## config.mk

```make
export PLATFORM = asap7
export DESIGN_NAME = ula_pipe
export DESIGN_NICKNAME = d
export VERILOG_FILES = /design/src/rtl/ula_pipe.sv
export SDC_FILE = /design/constraint.sdc
export NUM_CORES = 1
export LEC_CHECK = 0
export BUFFER_PORTS_ARGS = -buffer_cell BUFx2_ASAP7_75t_R
export CORE_UTILIZATION = 55
export CORNER = TC
export DETAILED_ROUTE_END_ITERATION = 8
export PLACE_DENSITY = 0.83
export RECOVER_POWER = 25
export SLEW_MARGIN = 10
export SYNTH_ARGS = -nofsm -noshare
export SYNTH_HDL_FRONTEND = slang
export SYNTH_SLANG_ARGS = --single-unit
```

## constraint.sdc

```tcl
# times in ps, capacitances in fF
create_clock -name clk -period 670 [get_ports clk]
set_clock_uncertainty 5 [all_clocks]
set_input_delay 100.5 -clock clk [delete_from_list [all_inputs] [get_ports clk]]
set_output_delay 100.5 -clock clk [all_outputs]
set_load 2 [all_outputs]
```

## src/rtl/ula_pipe.sv

```systemverilog
// ula_pipe -- single-issue ALU with a post-op shifter and an iterative divider.
//
// One bundle is in flight at a time: IDLE accepts, EXEC evaluates, DIV runs the
// restoring divider (one quotient bit per cycle), and DONE presents the result
// until the consumer takes it.
//
// Ports
//   clk, rst            clock, synchronous active-high reset
//   in_valid / in_ready operand bundle handshake (in_ready only in IDLE)
//   a, b                operands, WIDTH bits
//   crtl_ula            000 add, 001 sub, 010 mul, 011 div, 100 and, 101 or,
//                       110 not A, 111 pass B
//   crtl_des            00 bypass, 01 shl 1, 10 lsr 1, 11 asr 1
//   out_valid/out_ready result handshake
//   c                   shifted result
//   flags               {div_by_zero, overflow, carry, zero}
//
// Build option: define ULA_PIPE_FLAGS_EN to compute flags; otherwise flags are
// tied to zero and no flag logic exists.
module ula_pipe #(
    parameter int WIDTH = 8
) (
    input  logic             clk,
    input  logic             rst,
    input  logic             in_valid,
    output logic             in_ready,
    input  logic [WIDTH-1:0] a,
    input  logic [WIDTH-1:0] b,
    input  logic [2:0]       crtl_ula,
    input  logic [1:0]       crtl_des,
    output logic             out_valid,
    input  logic             out_ready,
    output logic [WIDTH-1:0] c,
    output logic [3:0]       flags
);
    localparam int CNT_W = $clog2(WIDTH);
    localparam logic [CNT_W-1:0] CNT_LAST = CNT_W'(WIDTH - 1);

    typedef enum logic [1:0] {IDLE, EXEC, DIV, DONE} state_t;

    state_t           state_q, state_d;
    logic [WIDTH-1:0] a_q, b_q;
    logic [2:0]       op_q;
    logic [1:0]       des_q;
    logic [WIDTH-1:0] c_q, c_d;
    logic [WIDTH-1:0] rem_q, rem_d;
    logic [WIDTH-1:0] quo_q, quo_d;
    logic [CNT_W-1:0] cnt_q, cnt_d;

    logic             accept;
    logic             fin;      // result produced this cycle
    logic [WIDTH-1:0] op_res;   // unshifted result
    logic [WIDTH-1:0] sh_res;   // shifted result
    logic [WIDTH:0]   trial;    // divider trial subtraction, MSB = borrow

    assign in_ready  = (state_q == IDLE);
    assign out_valid = (state_q == DONE);
    assign accept    = in_valid && in_ready;
    assign c         = c_q;

    // The remainder stays below B, so shifting in one dividend bit and
    // subtracting B always fits WIDTH+1 bits.
    assign trial = {rem_q, quo_q[WIDTH-1]} - {1'b0, b_q};

    always_comb begin
        state_d = state_q;
        rem_d   = rem_q;
        quo_d   = quo_q;
        cnt_d   = cnt_q;
        op_res  = '0;
        fin     = 1'b0;
        case (state_q)
            IDLE: begin
                if (in_valid) state_d = EXEC;
            end
            EXEC: begin
                fin = 1'b1;
                case (op_q)
                    3'b000: op_res = a_q + b_q;
                    3'b001: op_res = a_q - b_q;
                    3'b010: op_res = a_q * b_q;
                    3'b011: begin
                        if (b_q == '0) begin
                            op_res = '1;
                        end else begin
                            fin     = 1'b0;
                            state_d = DIV;
                            rem_d   = '0;
                            quo_d   = a_q;
                            cnt_d   = '0;
                        end
                    end
                    3'b100: op_res = a_q & b_q;
                    3'b101: op_res = a_q | b_q;
                    3'b110: op_res = ~a_q;
                    default: op_res = b_q;
                endcase
                if (fin) state_d = DONE;
            end
            DIV: begin
                // Dividend bits shift out of quo while quotient bits shift in.
                rem_d = trial[WIDTH] ? {rem_q[WIDTH-2:0], quo_q[WIDTH-1]} : trial[WIDTH-1:0];
                quo_d = {quo_q[WIDTH-2:0], ~trial[WIDTH]};
                cnt_d = cnt_q + 1'b1;
                if (cnt_q == CNT_LAST) begin
                    fin     = 1'b1;
                    op_res  = quo_d;
                    state_d = DONE;
                end
            end
            DONE: begin
                if (out_ready) state_d = IDLE;
            end
            default: state_d = IDLE;
        endcase
    end

    always_comb begin
        case (des_q)
            2'b01:   sh_res = {op_res[WIDTH-2:0], 1'b0};
            2'b10:   sh_res = {1'b0, op_res[WIDTH-1:1]};
            2'b11:   sh_res = {op_res[WIDTH-1], op_res[WIDTH-1:1]};
            default: sh_res = op_res;
        endcase
    end

    assign c_d = fin ? sh_res : c_q;

    always_ff @(posedge clk) begin
        if (rst) begin
            state_q <= IDLE;
            a_q     <= '0;
            b_q     <= '0;
            op_q    <= '0;
            des_q   <= '0;
            c_q     <= '0;
            rem_q   <= '0;
            quo_q   <= '0;
            cnt_q   <= '0;
        end else begin
            state_q <= state_d;
            c_q     <= c_d;
            rem_q   <= rem_d;
            quo_q   <= quo_d;
            cnt_q   <= cnt_d;
            if (accept) begin
                a_q   <= a;
                b_q   <= b;
                op_q  <= crtl_ula;
                des_q <= crtl_des;
            end
        end
    end

`ifdef ULA_PIPE_FLAGS_EN
    logic [2*WIDTH-1:0] prod_w;
    logic [3:0]         flags_q, flags_d;
    logic               cy, ov, dz;

    assign prod_w = {{WIDTH{1'b0}}, a_q} * {{WIDTH{1'b0}}, b_q};

    always_comb begin
        cy = 1'b0;
        ov = 1'b0;
        dz = 1'b0;
        // Operation flags only arise in EXEC; a divider completion leaves them clear.
        if (state_q == EXEC) begin
            case (op_q)
                3'b000: begin
                    cy = (op_res < a_q);  // wrapped sum is below an operand iff carry-out
                    ov = (a_q[WIDTH-1] == b_q[WIDTH-1]) && (op_res[WIDTH-1] != a_q[WIDTH-1]);
                end
                3'b001: begin
                    cy = (a_q < b_q);
                    ov = (a_q[WIDTH-1] != b_q[WIDTH-1]) && (op_res[WIDTH-1] != a_q[WIDTH-1]);
                end
                3'b010: cy = ((prod_w >> WIDTH) != '0);
                3'b011: dz = (b_q == '0);
                default: ;
            endcase
        end
        if (des_q == 2'b01) cy = cy | op_res[WIDTH-1];
        flags_d = {dz, ov, cy, (sh_res == '0)};
    end

    always_ff @(posedge clk) begin
        if (rst) begin
            flags_q <= '0;
        end else if (fin) begin
            flags_q <= flags_d;
        end
    end

    assign flags = flags_q;
`else
    assign flags = 4'b0000;
`endif

endmodule

```

## asap7_excerpts/config.mk

```make
# Some lines of asap7/config.mk
# A value set with ?= is a default, which the design's own settings replace.
export DONT_USE_CELLS          = *x1p*_ASAP7* *xp*_ASAP7*
export DONT_USE_CELLS          += SDF* ICG*
export IO_PLACER_H             ?= M4
export IO_PLACER_V             ?= M5
export PLACE_DENSITY ?= 0.60
export MIN_ROUTING_LAYER       ?= M2
export MIN_CLK_ROUTING_LAYER   ?= M4
export MAX_ROUTING_LAYER       ?= M7
```

## asap7_excerpts/tech.lef

```lef
# Some lines of asap7/lef/asap7_tech_1x_201209.lef
LAYER M1
  TYPE ROUTING ;
  DIRECTION VERTICAL ;
  PITCH 0.036 ;
  WIDTH 0.018 ;
END M1
LAYER M2
  TYPE ROUTING ;
  DIRECTION HORIZONTAL ;
  WIDTH 0.018 ;
  PITCH 0.045 0.036 ;
END M2
LAYER M3
  TYPE ROUTING ;
  DIRECTION VERTICAL ;
  PITCH 0.036 ;
  WIDTH 0.018 ;
END M3
LAYER M4
  TYPE ROUTING ;
  DIRECTION HORIZONTAL ;
  PITCH 0.048 ;
  WIDTH 0.024 ;
END M4
LAYER M5
  TYPE ROUTING ;
  DIRECTION VERTICAL ;
  PITCH 0.048 ;
  WIDTH 0.024 ;
END M5
LAYER M6
  TYPE ROUTING ;
  DIRECTION HORIZONTAL ;
  PITCH 0.064 ;
  WIDTH 0.032 ;
END M6
LAYER M7
  TYPE ROUTING ;
  DIRECTION VERTICAL ;
  PITCH 0.064 ;
  WIDTH 0.032 ;
  TYPE ROUTING ;
  DIRECTION VERTICAL ;
END M7
# Some lines of asap7/lef/asap7sc7p5t_28_R_1x_220121a.lef
SITE asap7sc7p5t
  CLASS CORE ;
  SIZE 0.054 BY 0.270 ;
END asap7sc7p5t
```

## asap7_excerpts/setRC.tcl

```tcl
# Some lines of asap7/setRC.tcl
# kohm/um and fF/um, for estimates until the routed wires are extracted.
set_layer_rc -layer M2 -resistance 4.62311E-02 -capacitance 1.84542E-01
set_layer_rc -layer M3 -resistance 3.63251E-02 -capacitance 1.53955E-01
set_layer_rc -layer M4 -resistance 2.03083E-02 -capacitance 1.89434E-01
set_layer_rc -layer M5 -resistance 1.93005E-02 -capacitance 1.71593E-01
set_layer_rc -layer M6 -resistance 1.18619E-02 -capacitance 1.76146E-01
set_layer_rc -layer M7 -resistance 1.25311E-02 -capacitance 1.47030E-01
set_wire_rc -signal -resistance 3.23151E-02 -capacitance 1.73323E-01
set_wire_rc -clock -resistance 5.13971E-02 -capacitance 1.44549E-01
```

## asap7_excerpts/cells.lib

```liberty
/* Parts of the Liberty data used for synthesis and timing (excerpt, values as in the source).
   Cells: for some kinds of gate, the type with the most total area after synthesis of run 1. Some
   cells of the worst setup path after synthesis of run 1 are included. Delay tables are given for
   some arcs of that path, cut to the rows and columns near its slews and loads. Of an arc's
   conditions, only those that set its delay on the path are kept. The other tables are samples, cut
   to their first index points. Units and nominal conditions, the same in each file, are given once.
   Other cells, attributes and tables are omitted. */
/* asap7/lib/NLDM/asap7sc7p5t_AO_RVT_TT_nldm_211120.lib.gz */
library (asap7sc7p5t_AO_RVT_TT_nldm_211120) {
  delay_model : table_lookup;
  capacitive_load_unit (1,ff);
  leakage_power_unit : "1pW";
  time_unit : "1ps";
  voltage_unit : "1V";
  nom_temperature : 25;
  nom_voltage : 0.7;
  operating_conditions (PVT_0P7V_25C) {
    process : 1;
    temperature : 25;
    voltage : 0.7;
  }
  lu_table_template (delay_template_7x7_x1) {
    variable_1 : input_net_transition;
    variable_2 : total_output_net_capacitance;
  }
  cell (AO21x1_ASAP7_75t_R) {
    area : 0.08748;
    pin (Y) {
      direction : output;
      function : "(A1 * A2) + (B)";
      timing () {
        related_pin : "A2";
        timing_sense : positive_unate;
        timing_type : combinational;
        cell_fall (delay_template_7x7_x1) {
          index_1 ("20, 40");
          index_2 ("0.72, 1.44, 2.88");
          values ( \
            "23.3386, 26.3504, 31.5679", \
            "28.2761, 31.4172, 36.8163" \
          );
        }
      }
    }
    pin (A1) {
      direction : input;
      capacitance : 0.556025;
    }
    pin (A2) {
      direction : input;
      capacitance : 0.57002;
    }
    pin (B) {
      direction : input;
      capacitance : 0.570737;
    }
  }
}
/* asap7/lib/NLDM/asap7sc7p5t_OA_RVT_TT_nldm_211120.lib.gz */
library (asap7sc7p5t_OA_RVT_TT_nldm_211120) {
  cell (OA211x2_ASAP7_75t_R) {
    area : 0.11664;
    leakage_power () {
      value : 158.446;
    }
    pin (Y) {
      direction : output;
      function : "(A1 * B * C) + (A2 * B * C)";
    }
    pin (A1) {
      direction : input;
      capacitance : 0.488092;
    }
    pin (A2) {
      direction : input;
      capacitance : 0.516908;
    }
    pin (B) {
      direction : input;
      capacitance : 0.393812;
    }
    pin (C) {
      direction : input;
      capacitance : 0.404454;
    }
  }
}
/* asap7/lib/NLDM/asap7sc7p5t_SEQ_RVT_TT_nldm_220123.lib */
library (asap7sc7p5t_SEQ_RVT_TT_nldm_220123) {
  lu_table_template (delay_template_7x7) {
    variable_1 : input_net_transition;
    variable_2 : total_output_net_capacitance;
  }
  power_lut_template (passive_power_template_7x1) {
    variable_1 : input_transition_time;
  }
  cell (DFFHQNx1_ASAP7_75t_R) {
    area : 0.2916;
    leakage_power () {
      value : 229.737;
    }
    pin (QN) {
      direction : output;
      function : "IQN";
      timing () {
        related_pin : "CLK";
        timing_sense : non_unate;
        timing_type : rising_edge;
        cell_fall (delay_template_7x7) {
          index_1 ("5, 10");
          index_2 ("1.44, 2.88, 5.76");
          values ( \
            "50.6291, 58.9449, 71.3712", \
            "52.3665, 60.6831, 73.1098" \
          );
        }
      }
    }
    pin (CLK) {
      direction : input;
      capacitance : 0.474736;
      internal_power () {
        when : "(!D * !QN)";
        fall_power (passive_power_template_7x1) {
          index_1 ("5, 10");
          values ( \
            "0.573837, 0.570405" \
          );
        }
      }
    }
    pin (D) {
      direction : input;
      capacitance : 0.558822;
    }
    ff (IQN,IQNN) {
      clocked_on : "CLK";
      next_state : "!D";
    }
  }
}
/* asap7/lib/NLDM/asap7sc7p5t_SIMPLE_RVT_TT_nldm_211120.lib.gz */
library (asap7sc7p5t_SIMPLE_RVT_TT_nldm_211120) {
  lu_table_template (delay_template_7x7_x1) {
    variable_1 : input_net_transition;
    variable_2 : total_output_net_capacitance;
  }
  power_lut_template (power_template_7x7_x1) {
    variable_1 : input_transition_time;
    variable_2 : total_output_net_capacitance;
  }
  cell (FAx1_ASAP7_75t_R) {
    area : 0.20412;
    pin (CON) {
      direction : output;
      function : "(!A * !B) + (!A * !CI) + (!B * !CI)";
    }
    pin (SN) {
      direction : output;
      function : "(A * B * !CI) + (A * !B * CI) + (!A * B * CI) + (!A * !B * !CI)";
      timing () {
        related_pin : "B";
        timing_sense : positive_unate;
        timing_type : combinational;
        when : "(A * !CI)";
        cell_fall (delay_template_7x7_x1) {
          index_1 ("10, 20");
          index_2 ("1.44, 2.88");
          values ( \
            "52.4057, 79.4036", \
            "55.0773, 82.1265" \
          );
        }
      }
    }
    pin (A) {
      direction : input;
      capacitance : 1.82696;
    }
    pin (B) {
      direction : input;
      capacitance : 1.99671;
    }
    pin (CI) {
      direction : input;
      capacitance : 1.49446;
    }
  }
  cell (OR4x1_ASAP7_75t_R) {
    area : 0.10206;
    pin (Y) {
      direction : output;
      function : "(A) + (B) + (C) + (D)";
      timing () {
        related_pin : "D";
        timing_sense : positive_unate;
        timing_type : combinational;
        cell_fall (delay_template_7x7_x1) {
          index_1 ("10, 20");
          index_2 ("0.72, 1.44, 2.88");
          values ( \
            "37.6846, 41.7428, 48.3407", \
            "39.549, 43.6281, 50.2253" \
          );
        }
      }
    }
    pin (A) {
      direction : input;
      capacitance : 0.596175;
    }
    pin (B) {
      direction : input;
      capacitance : 0.551855;
    }
    pin (C) {
      direction : input;
      capacitance : 0.547777;
    }
    pin (D) {
      direction : input;
      capacitance : 0.567232;
    }
  }
  cell (XNOR2x2_ASAP7_75t_R) {
    area : 0.16038;
    leakage_power () {
      value : 236.537;
    }
    pin (Y) {
      direction : output;
      function : "(A * B) + (!A * !B)";
      timing () {
        related_pin : "A";
        timing_sense : negative_unate;
        timing_type : combinational;
        when : "!B";
        cell_fall (delay_template_7x7_x1) {
          index_1 ("80, 160");
          index_2 ("1.44, 2.88");
          values ( \
            "49.7252, 53.332", \
            "58.8622, 62.4794" \
          );
        }
      }
      internal_power () {
        related_pin : "B";
        when : "!A";
        rise_power (power_template_7x7_x1) {
          index_1 ("5, 10");
          index_2 ("1.44, 2.88, 5.76");
          values ( \
            "0.489691, 0.497529, 0.505231", \
            "0.485732, 0.493245, 0.500665" \
          );
        }
      }
    }
    pin (A) {
      direction : input;
      capacitance : 0.972655;
    }
    pin (B) {
      direction : input;
      capacitance : 0.940348;
    }
  }
}
```

**Word level (Yosys, flattened, before mapping)**

Index checks and enable logic that the tools add are counted.
W data, S select, Z words.

- Bits in registers: 50

- Reduce and logical (&&, ||, !) cells: 7
- Bitwise operators: 4
- $mul: 1
- Mux-type cells: 27
- Add/sub/neg operators: 4
- Eq/ne operators: 20

Operators with widths:

| kind | number |
|---|---|
| $mux W8 | 7 |
| $pmux W8 S7 | 1 |
| $pmux W8 S2 | 3 |
| $pmux W8 S3 | 1 |
| $eq A3 B3 Y1 const B | 4 |
| $mux W2 | 6 |
| $sub A9 B8 Y9 | 1 |
| $add A8 B8 Y8 | 1 |
| $and A8 B8 Y8 | 1 |
| $eq A2 B2 Y1 const B | 4 |
| $logic_not A8 Y1 | 1 |
| $mul A8 B8 Y8 | 1 |
| $not A8 Y8 | 1 |
| $or A8 B8 Y8 | 1 |
| $pmux W2 S4 | 1 |
| $sub A8 B8 Y8 | 1 |
| $eq A3 B2 Y1 const B | 2 |
| $mux W3 | 2 |
| $ne A2 B2 Y1 const B | 3 |
| $pmux W3 S2 | 1 |
| $reduce_and A5 Y1 | 1 |
| $eq A2 B1 Y1 const B | 2 |
| $mux W1 | 4 |
| $ne A2 B1 Y1 const B | 2 |
| other kinds (11) | 11 |

**Longest topological paths before layout**

Gate-level depths: netlist of run 1.

- Depth in word-level cells: 6
- Depth in mapped cells: 19

**Least setup slack after synthesis of run 1**

OpenSTA, ideal clock, no wires.

- Path kind: reg2reg
- Start: register b_q[2]
- End: register c_q[7] (netlist: c[7])
- Arrival time: 599.6 ps
- Setup slack: 44.9 ps
- Clock period less this slack: 625.1 ps
- Data required time: 644.5 ps
- Library setup time: 20.5 ps
- Cell stages (with the launch flop): 15
- Path through: DFFHQNx1 -> BUFx3 -> NOR2x1 -> FAx1 -> XNOR2x2 -> FAx1 -> FAx1 -> OAI22x1 -> AO21x1 -> OA211x2 -> OR4x1 -> AO21x1 -> AO21x1 -> AO22x2 -> AOI221x1

- Word-level cells in the longest chain between the ends: 5
- Elaborated cells on any way between the ends: 12
- Those cells by class: add/sub: 2; mul: 1; mux: 8; reduce/logical: 1

RTL lines:

| what | RTL line | text |
|---|---|---|
| start: declaration | 42 | `logic [WIDTH-1:0] a_q, b_q;` |
| start signal: assignment | 133 | `b_q <= '0;` |
| start signal: assignment | 148 | `b_q <= b;` |
| parallel branches: the longest is 5 deep, another holds $mul A8 B8 Y8 | n/a |  |
| end signal: assignment | 136 | `c_q <= '0;` |
| end signal: assignment | 142 | `c_q <= c_d;` |
| end: declaration | 45 | `logic [WIDTH-1:0] c_q, c_d;` |

Several ways; the timed one is not identified. The select of a mux whose other input is x is not followed.
A chain may end at the register's enable or synchronous reset.

**Worst setup path in the final report of run 1**

- Start: register b_q[2]
- End: register c_q[5] (netlist: c[5])

The elaborated chain is that of the path after synthesis.

**Use of the excerpt's cells after synthesis of run 1**

Instances and area:

| cell | number | area (um2) |
|---|---|---|
| DFFHQNx1 | 50 | 14.580 |
| XNOR2x2 | 32 | 5.132 |
| OA211x2 | 40 | 4.666 |
| FAx1 | 22 | 4.491 |
| AO21x1 | 50 | 4.374 |
| OR4x1 | 5 | 0.510 |
| other types (33) | 344 | 32.601 |
| all cells | 543 | 66.354 |

**Cell delays on the worst setup path before layout of run 1**

OpenSTA, ideal clock, no wires.

- Path kind: reg2reg
- Launch clock arrival: 0.0 ps

Arc by arc:

| cell | pins | transitions | input transition (ps) | load (fF) | cell delay (ps) | output arrival (ps) |
|---|---|---|---|---|---|---|
| DFFHQNx1 | CLK to QN | rise to fall | 0.0 | 2.59 | 55.5 | 55.5 |
| BUFx3 | A to Y | fall to fall | 32.9 | 8.61 | 35.4 | 90.9 |
| NOR2x1 | B to Y | fall to rise | 24.1 | 2.00 | 19.1 | 110.1 |
| FAx1 | B to SN | rise to rise | 24.9 | 2.83 | 77.1 | 187.1 |
| XNOR2x2 | A to Y | rise to fall | 88.3 | 2.00 | 52.1 | 239.2 |
| FAx1 | B to SN | fall to fall | 14.8 | 1.49 | 54.7 | 293.9 |
| FAx1 | CI to SN | fall to rise | 45.9 | 2.81 | 84.2 | 378.1 |
| OAI22x1 | B1 to Y | rise to fall | 89.4 | 0.57 | 20.9 | 399.0 |
| AO21x1 | B to Y | fall to fall | 28.5 | 1.29 | 28.9 | 427.9 |
| OA211x2 | B to Y | fall to fall | 14.2 | 1.67 | 38.9 | 466.8 |
| OR4x1 | D to Y | fall to fall | 16.4 | 1.72 | 44.2 | 511.0 |
| AO21x1 | A2 to Y | fall to fall | 21.2 | 0.55 | 22.9 | 533.9 |
| AO21x1 | A1 to Y | fall to fall | 9.0 | 1.46 | 24.0 | 557.9 |
| AO22x2 | A1 to Y | fall to fall | 14.7 | 0.84 | 27.8 | 585.7 |
| AOI221x1 | B2 to Y | fall to rise | 9.8 | 0.56 | 13.9 | 599.6 |

- Arrival time: 599.6 ps
- Data required time: 644.5 ps
- Setup slack: 44.9 ps

==> results.md, run 1 <==
* CP Max Fanout at 9
* Worst setup SP type: flop
* Peak supply drop at approximately 2.6 mV
* Final Cycle Share at 0.9539
* P&R area growth vs syn at 6.569%
* Core footprint at 117.8 µm²
* Clock power share at 0.185
* CTS H-tree depth at 2
* Min Clock Period, post-route at between 600 and 700 ps
* Clock sink count at 50
* RSZ-0062 raised after global routing: no
* Diodes inserted at 0
* Routed vias at 4,836
* Internal cell power at roughly 0.00026 W
* Post-CTS setup buffer count at 0
* TritonCTS clock tree: built
* Global routing usage on M3 at 0.2024
* Iter 0 DRT Violations at 148
* Clk Latency, worst-skew pair at roughly 62 ps
* Main synth FF type: DFFHQNx1
* Initial Util at 0.5632
* Synth cell types at 39
* Setup WS post-layout at about 31 ps
* Crit. End Element: flop
* Reg clk slew, reported paths at 32 ps
* WP data required at 711 ps
* Synthesized flop and latch total at 50
* Max-slew violations at 0
* Max-cap viol count at 0
* Vias/cell at roughly 7.5
* Placed cell count at 633
* Synthesized area per cell at 0.1222 µm²
* Slew margin rel. at 0.3975
* Count of final hold-check violations at 0
* FFs w/ async S/R, synth at 0
* Routed wire length at 1.350 mm
* Largest net degree at the start of global routing at 33
* Post-CTS Hold Buffers at 0
* Buffers added on ports at 34
* Post-cts sizing count at 0
* Power per Cell Area at 5714 nW/µm²
* Share of power burned in registers at 0.286
* Routability Congestion at between 0.6 and 0.7
* Clk root buf: BUFx4
* Most Crowded Layer GR: M2
* Net Sw Frac at 0.3651
* GRT M2 Usage at 0.2348
* Nets at 607
* Seq/Total Area, Yosys at 0.2197
* Antenna Violating Nets Remaining at 0
* Ports at 39
* Switch Pwr at 0.0001475 W
* Worst r2r src: b_q[2]
* Total GRT Usage at 0.1006
* GRT M4 Usage at 0.03159
* Fmax at around 1.6 GHz
* Die Y at 12.98 µm
* Final setup violation count at 0
* Hold path start: out_ready
* Tightest Pin Transition at 192.8 ps
* Mapped Cells at 543
* Synth Cell Area at about 66 µm²
* Worst hold path type: in -> reg
* Inserted Clock Buffers at 5
* CP arrival at 680 ps
* Detailed placement HPWL at around 1.1 mm
* Avg WL per Cell at 2.106 µm
* Logic pwr share at 0.530
* Clk buf depth at 2
* Leakage at between 60 and 70 nW
* Setup WS pre-CTS at 29.88 ps
* First-pass DRT Iterations at 6
* Share of layout cells above drive strength 1 at 0.4029
* Critical path class: reg -> reg
* Die footprint at 168.6 µm²
* Synth Warn # at 1
* Status: complete, no violations
* Global-route wire length before repair at between 2 and 2.5 mm
* Grt total ovfl at 0
* Non-Filler Instances at 641
* Number of remaining DRC errors at 0
* Number of global-route vias before repair at 4,489
* Die span in x at 12.98 µm
* TNS Setup at 0 ps
* FP Rows at 40
* Critical path launch point: b_q[2]
## cell families (layout without fill, tap and decap cells)
logic type | Yosys count | count (layout) | share of synthesized area
xor+xnor | 46 | 46 | 0.1116
flops | 50 | 50 | 0.2197
buf+inv | 99 | 114 | 0.09031
simple gates | 154 | 154 | 0.2125
compound gates | 160 | 160 | 0.2758
other cells | 1 | 4 | 0.0006592
fa+ha+maj | 33 | 33 | 0.08943
## metal layers
layer	part of all wire	vias up	wire length, µm
M7	0	-	0
M6	0	0	0
M4	0.12	28	168
M3	0.50	338	671
M5	0.021	0	28
M1	-	1824	-
M2	0.36	2646	481
## power by group through the flow
stage / Sequential, W / Combinational, W / Clock [W]
after floorplan: 0.000114 / 0.000197 / 0
after global placement: 0.000119 / 0.000209 / 0
after detailed placement: 0.000119 / 0.000212 / 0
after CTS: 0.000116 / 0.000213 / 0.0000750
after global routing: 0.000116 / 0.000222 / 0.0000776
final: 0.000115 / 0.000214 / 0.0000746
## final timing paths
| check | end | slack [ps] | cells after the start |
|---|---|---|---|
| min reg2reg | quo_q[0] | 54 | 1 |
| max | c[5] | 31 | 15 |
| max reg2reg | c[5] | 31 | 15 |
| min | state_q[1] | 47 | 2 |
## registers in the layout, indices dropped and copies added (netlist names)
register  flops
b_q           8
rem_q         8
a_q           8
cnt_q         3
op_q          3
quo_q         8
c             8
des_q         2
state_q       2
## layout make-up
class	instances	area, µm²
well taps	80	2.333
multi-input cells	393	45.74
flip-flops and latches	50	14.58
fillers	595	47.09
tie cells	4	0.1750
clock buffers	7	1.385
inverters	54	2.391
clock inverters	1	0.07290
repair buffers	52	4.039
## worst max-delay path: stages (launching register included)
cell      delay, ps
DFFHQNx1         71
BUFx3            37
NOR2x1           21
XOR2x2           40
XNOR2x2          36
XNOR2x2          30
XOR2x2           37
FAx1            104
FAx1             71
INVx1            13
OA211x2          31
OA211x2          37
OA22x2           30
AO21x1           22
AO21x1           23
AOI221x1         15
## layout by cell type (no fill, tap or decap), drive strengths merged, types with 5 or more instances in the layout
master  Yosys  routed
OA22        7       7
AND2       26      26
BUF        45      59
AND3       12      12
OR2        10      10
AO21       50      50
XNOR2      34      34
NOR2       51      51
AO221      11      11
OR4         5       5
OA21       22      22
OA211      40      40
XOR2       12      12
MAJ        11      11
NAND2      32      32
OAI21       5       5
FA         22      22
OR3        14      14
DFFHQN     50      50
INV        54      55
## stage by stage
stage	instance area, µm²	hold slack, ps	power [W]	util
global placement	69.27	53.80	0.0003285	0.5880
global route	70.71	46.83	0.0004164	0.6002
floorplan	66.48	51.32	0.0003112	-
CTS	70.73	47.82	0.0004031	0.6004
finish	70.71	47.29	0.0004041	0.6002
detailed placement	69.27	55.00	0.0003314	0.5880
## cell usage after synthesis, types with 2 or more instances
master	count	area [µm²]
AND2x2	24	2.100
AND2x4	2	0.2916
AND3x1	11	0.9623
AO21x1	50	4.374
AO221x1	11	1.604
AO32x1	3	0.3499
AOI211x1	4	0.6998
AOI21x1	4	0.4666
AOI221x1	4	0.8165
AOI22x1	3	0.4374
BUFx2	31	2.260
BUFx3	12	1.050
BUFx6f	2	0.2916
DFFHQNx1	50	14.58
FAx1	22	4.491
INVx1	52	2.274
INVx2	2	0.1166
MAJx2	11	1.443
NAND2x1	32	2.799
NOR2x1	51	4.461
NOR3x1	2	0.3208
OA211x2	40	4.666
OA21x2	22	2.245
OA22x2	7	1.021
OAI21x1	5	0.5832
OAI22x1	4	0.5832
OR2x2	10	0.8748
OR3x1	14	1.225
OR4x1	5	0.5103
XNOR2x1	2	0.3499
XNOR2x2	32	5.132
XOR2x2	12	1.925
(Power assumes the default switching activity.)
==> run 2: changes to the inputs <==
- BUFFER_PORTS_ARGS: -buffer_cell BUFx2_ASAP7_75t_R -> unset
- DONT_BUFFER_PORTS: unset -> 1
- PLACE_DENSITY: 0.83 -> 0.8
- RECOVER_POWER: 25 -> unset
==> results.md, run 2 (synthesized netlist as in run 1, its figures left out) <==
* Status: complete, no violations
* Reg clk slew, reported paths at around 33 ps
* Number of remaining DRC errors at 0
* Worst r2r src: b_q[2]
* Largest net degree at the start of global routing at 33
* Commonest non-fill, non-tap cell in the layout: INVx1
* Most frequent cells in the layout: INVx1, NOR2x1, AO21x1, DFFHQNx1, OA211x2
* CP arrival at between 600 and 700 ps
* TritonCTS clock tree: built
* Antenna Violating Nets Remaining at 0
* # fillers at slightly below 600
* Post-CTS Hold Buffers at 0
* Diodes inserted at 0
* Routability Congestion at 0.6070
* Slowest-stage cell, CP: FAx1
* Leakage at 58.85 nW
* Grt total ovfl at 0
* Worst r2r path cells at 16
* Detailed placement HPWL at about 1.1 mm
* First-pass DRT Iterations at 4
* Die footprint at 168.6 µm²
* Fmax at 1.574 GHz
* Critical path class: reg -> reg
* Vias/cell at between 7 and 8
* Min Clock Period, post-route at 635.3 ps
* Slew margin rel. at 0.3668
* WP data required at 711 ps
* Clock sink count at 50
* Crit path top cell by count: FAx1
* Cells along the critical path: NOR2x1, NAND2x1, INVx1, FAx1, XOR2x2, FAx1, FAx1, INVx1, FAx1, INVx1, OA211x2, OA211x2, OA22x2, AO21x1, AO21x1, AOI221x1
* Crit path buf inv count at 3
* Power per Cell Area at 5507 nW/µm²
* Die Y at approximately 13 µm
* P&R area growth vs syn at 2.482%
* Worst hold path type: in -> reg
* CP top delay family: adder cells
* Hold slack at 27.28 ps
* Critical path launch point: b_q[2]
* RSZ-0062 raised after global routing: no
* TNS Setup at 0 ps
* Iter 0 DRT Violations at about 160
* CP Depth at 16
* CTS H-tree depth at 2
* Crit path largest cell delay at 89 ps
* Tightest Pin Transition at a little over 200 ps
* Total GRT Usage at 0.09756
* Routed wire length at between 1 and 1.5 mm
* Initial Util at 0.5632
* Share of layout cells above drive strength 1 at 0.3691
* Clk buf depth at 2
* Fin util at 0.5772
* Global-route wire length before repair at 2.130 mm
* Clk Latency, worst-skew pair at 62 ps
* Number of global-route vias before repair at 4,271
* FP Rows at 40
* Worst setup SP type: flop
* Worst reg2reg path endpoint: c[5]
* Count of final hold-check violations at 0
* Register area at 14.58 µm²
* Non-Filler Instances at roughly 600
* Avg WL per Cell at 2.205 µm
* Power Total at around 0.00037 W
* CP Max Fanout at 6
* Reg2reg setup slack at ~35 ps
* Die span in x at 12.98 µm
* Nets at 577
* Critical Path End: c[5]
* Crit. End Element: flop
* Placed cell count at 601
* Post-cts sizing count at 0
* Multi-input gate area at 45.74 µm²
* Peak supply drop at approximately 2.2 mV
* Max-cap viol count at 0
* Buffers added on ports at 0
* Max-slew violations at 0
* Final Cycle Share at 0.9482
* Final setup violation count at 0
* Clk root buf: BUFx4
* Routed vias at 4,726
* Inserted Clock Buffers at 5
* Ports at 39
* Core footprint at roughly 120 µm²
==> run 2: what timing repair did <==
item,in CTS,in global routing
endpoints found under the setup margin,0,2
hold endpoints to repair,0,0
setup buffers,0,2
==> run 2: how the worst min path moves through the flow <==
stage / startpoint / to / slack, ps / cells past startpoint
after CTS: rst / state_q[1] / 24 / 1
after global placement: c[3] / c[3] / 55 / 1
after floorplan: quo_q[0] / quo_q[0] / 51 / 1
final: rst / c[7] / 27 / 1
after detailed placement: c[7] / c[7] / 54 / 1
after global routing: rst / state_q[1] / 24 / 1
==> run 2: layout make-up <==
class,count,area share
multi-input cells,393,0.6726
flip-flops and latches,50,0.2144
inverters,54,0.03516
well taps,80,0.03431
repair buffers,22,0.02830
clock buffers,5,0.007504
clock inverters,3,0.005146
tie cells,4,0.002573
==> run 2: report_power, final <==
| part | switching (W) | internal (W) |
|---|---|---|
| logic | 0.000101 | 0.000107 |
| registers | 0.0000125 | 0.000103 |
| clock network | 0.0000336 | 0.0000170 |
==> run 2: per-layer routing <==
metal | GRT usage | routed length [µm] | vias up
M7 | 0 | 0 | -
M6 | 0 | 0 | 0
M5 | 0.01705 | 26 | 0
M4 | 0.02608 | 168 | 25
M3 | 0.2017 | 676 | 352
M2 | 0.2288 | 476 | 2585
M1 | - | - | 1764
==> run 2: worst register-to-register path, stage delays in order (launching register included) <==
cell and delay, ps:
DFFHQNx1 82, NOR2x1 29, NAND2x1 15, INVx1 14
FAx1 61, XOR2x2 42, FAx1 89, FAx1 45
INVx1 21, FAx1 44, INVx1 14, OA211x2 32
OA211x2 37, OA22x2 30, AO21x1 22, AO21x1 23
AOI221x1 15
==> run 2: through the flow <==
step           setup slack, ps  area (µm²)
5_1_grt                  9.669       68.00
3_3_place_gp             33.59       66.97
3_5_place_dp             22.38       66.97
2_1_floorplan            44.95       66.48
4_1_cts                  18.66       67.83
6_report                 34.71       68.00
==> run 3: changes to the inputs <==
- CORE_UTILIZATION: 55 -> 60
- GPL_TIMING_DRIVEN: unset -> 0
- PLACE_DENSITY: 0.8 -> 0.85
- RECOVER_POWER: unset -> 100
==> results.md, run 3 (synthesized netlist as in run 1, its figures left out) <==
* WP data required at 709 ps
* Diodes inserted at 0
* Switch Pwr at 0.0001482 W
* CP top delay family: adder cells
* Grt total ovfl at 0
* Routed vias at between 4,000 and 5,000
* Ports at 39
* Clk Latency, worst-skew pair at 61 ps
* Internal cell power at 0.0002283 W
* Antenna Violating Nets Remaining at 0
* Hold slack at 27.33 ps
* Die span in x at 12.52 µm
* Core footprint at 107.5 µm²
* Routed wire length at 1.416 mm
* Reg clk slew, reported paths at 51 ps
* Status: complete, no violations
* Clk buf depth at 2
* First-pass DRT Iterations at 4
* Clock sink count at 50
* Iter 0 DRT Violations at around 130
* Number of global-route vias before repair at 4,425
* RSZ-0062 raised after global routing: no
* # fillers at 557
* Worst r2r src: a_q[1]
* Logic pwr share at 0.587
* Avg WL per Cell at 2.226 µm
* Initial Util at 0.6173
* Cells along the critical path: BUFx3, NOR2x1, MAJx2, FAx1, FAx1, FAx1, BUFx3, OAI22x1, AO21x1, OA211x2, OR4x1, AO21x1, AO21x1, AO22x2, AOI221x1
* Worst setup SP type: flop
* Largest net degree at the start of global routing at 16
* Detailed placement HPWL at roughly 1.1 mm
* Number of remaining DRC errors at 0
* Worst r2r path cells at 15
* Leakage at 61.47 nW
* Max-slew violations at 0
* Vias/cell at 7.651
* Clk root buf: BUFx2
* CTS H-tree depth at 2
* Worst hold endpoint: state_q[1]
* Inserted Clock Buffers at 5
* Net Sw Frac at 0.3935
* Fmax at 1.552 GHz
* Max-cap viol count at 0
* Crit. End Element: flop
* CP arrival at approximately 680 ps
* Global-route wire length before repair at 2.217 mm
* Nets at 606
* Final Cycle Share at 0.9617
* Peak supply drop at about 2.4 mV
* Share of layout cells above drive strength 1 at 0.3982
* Worst hold path type: in -> reg
* Buffers added on ports at 0
* Slew margin rel. at 0.7584
* Crit path buf inv count at 2
* Final setup violation count at 0
* Tightest Pin Transition at 77.32 ps
* Die footprint at 156.7 µm²
* Slowest-stage cell, CP: FAx1
* Min Clock Period, post-route at 644.4 ps
* P&R area growth vs syn at 5.097%
* Placed Area at about 69 µm²
* Count of final hold-check violations at 0
* FP Rows at 38
* TritonCTS clock tree: built
* Post-route design area at 69.74 µm²
* Critical path class: reg -> reg
* Share of power burned in registers at 0.295
* Most frequent cells in the layout: INVx1, NOR2x1, AO21x1, DFFHQNx1, OA211x2
* Routability Congestion at 0.5847
* Worst reg2reg path endpoint: c[7]
* Commonest non-fill, non-tap cell in the layout: INVx1
* Critical path launch point: a_q[1]
* Clock power share at 0.118
* Crit path largest cell delay at just over 80 ps
* Reg2reg setup slack at 26 ps
* Worst hold path cell count at 1
* Total GRT Usage at 0.1117
* Die Y at around 13 µm
* Power per Cell Area at 5400 nW/µm²
* Hold path start: out_ready
* CP Max Fanout at 10
-- run 3: power groups by stage --
stage                     clock [W]  combinational, W  sequential (W)
after floorplan                   0          0.000197        0.000114
after global placement            0          0.000214        0.000115
after detailed placement          0          0.000217        0.000115
after CTS                 0.0000440          0.000219        0.000111
after global routing      0.0000464          0.000229        0.000112
final                     0.0000443          0.000221        0.000111
-- run 3: worst max-delay path by stage --
stage | end | slack (ps) | cells after the start
after floorplan | c[7] | 45 | 14
after global placement | c[5] | -4 | 16
after detailed placement | c[6] | -18 | 16
after CTS | c[5] | 1 | 16
after global routing | c[5] | 9 | 16
final | c[7] | 26 | 15
-- run 3: routing by layer --
metal | wire [µm] | part of all wire | GRT usage | vias to the layer above
M1 | - | - | - | 1821
M2 | 468 | 0.33 | 0.2630 | 2635
M3 | 706 | 0.50 | 0.2306 | 378
M4 | 203 | 0.14 | 0.02995 | 32
M5 | 38 | 0.027 | 0.01939 | 0
M6 | 0 | 0 | 0 | 0
M7 | 0 | 0 | 0 | -
-- run 3: repair_timing --
item	4_1_cts	5_1_grt
setup buffers	4	3
endpoints found under the setup margin	4	4
pin swaps	4	4
gates resized for setup	0	0
hold buffers	0	0
-- run 3: layout make-up --
cell class / count / area [µm²] / area share
sequential: 50 / 14.58 / 0.2091
buffer: 44 / 3.514 / 0.05039
clock buffer: 7 / 0.5978 / 0.008572
multi-input combinational: 393 / 45.55 / 0.6531
inverter: 54 / 2.391 / 0.03429
clock inverter: 1 / 0.1021 / 0.001464
tie: 4 / 0.1750 / 0.002509
tap: 76 / 2.216 / 0.03178
timing repair buffer: 7 / 0.6124 / 0.008781
-- run 3: through the flow --
step	setup slack (ps)	std cells	setup TNS (ps)	utilization	total power, W
after detailed placement	-18.41	622	-49.91	0.6392	0.0003323
after CTS	1.024	634	0	0.6489	0.0003744
after global placement	-4.274	622	-7.749	0.6392	0.0003294
after floorplan	44.95	546	0	-	0.0003112
after global routing	9.128	636	0	0.6488	0.0003869
final	25.63	636	0	0.6488	0.0003766
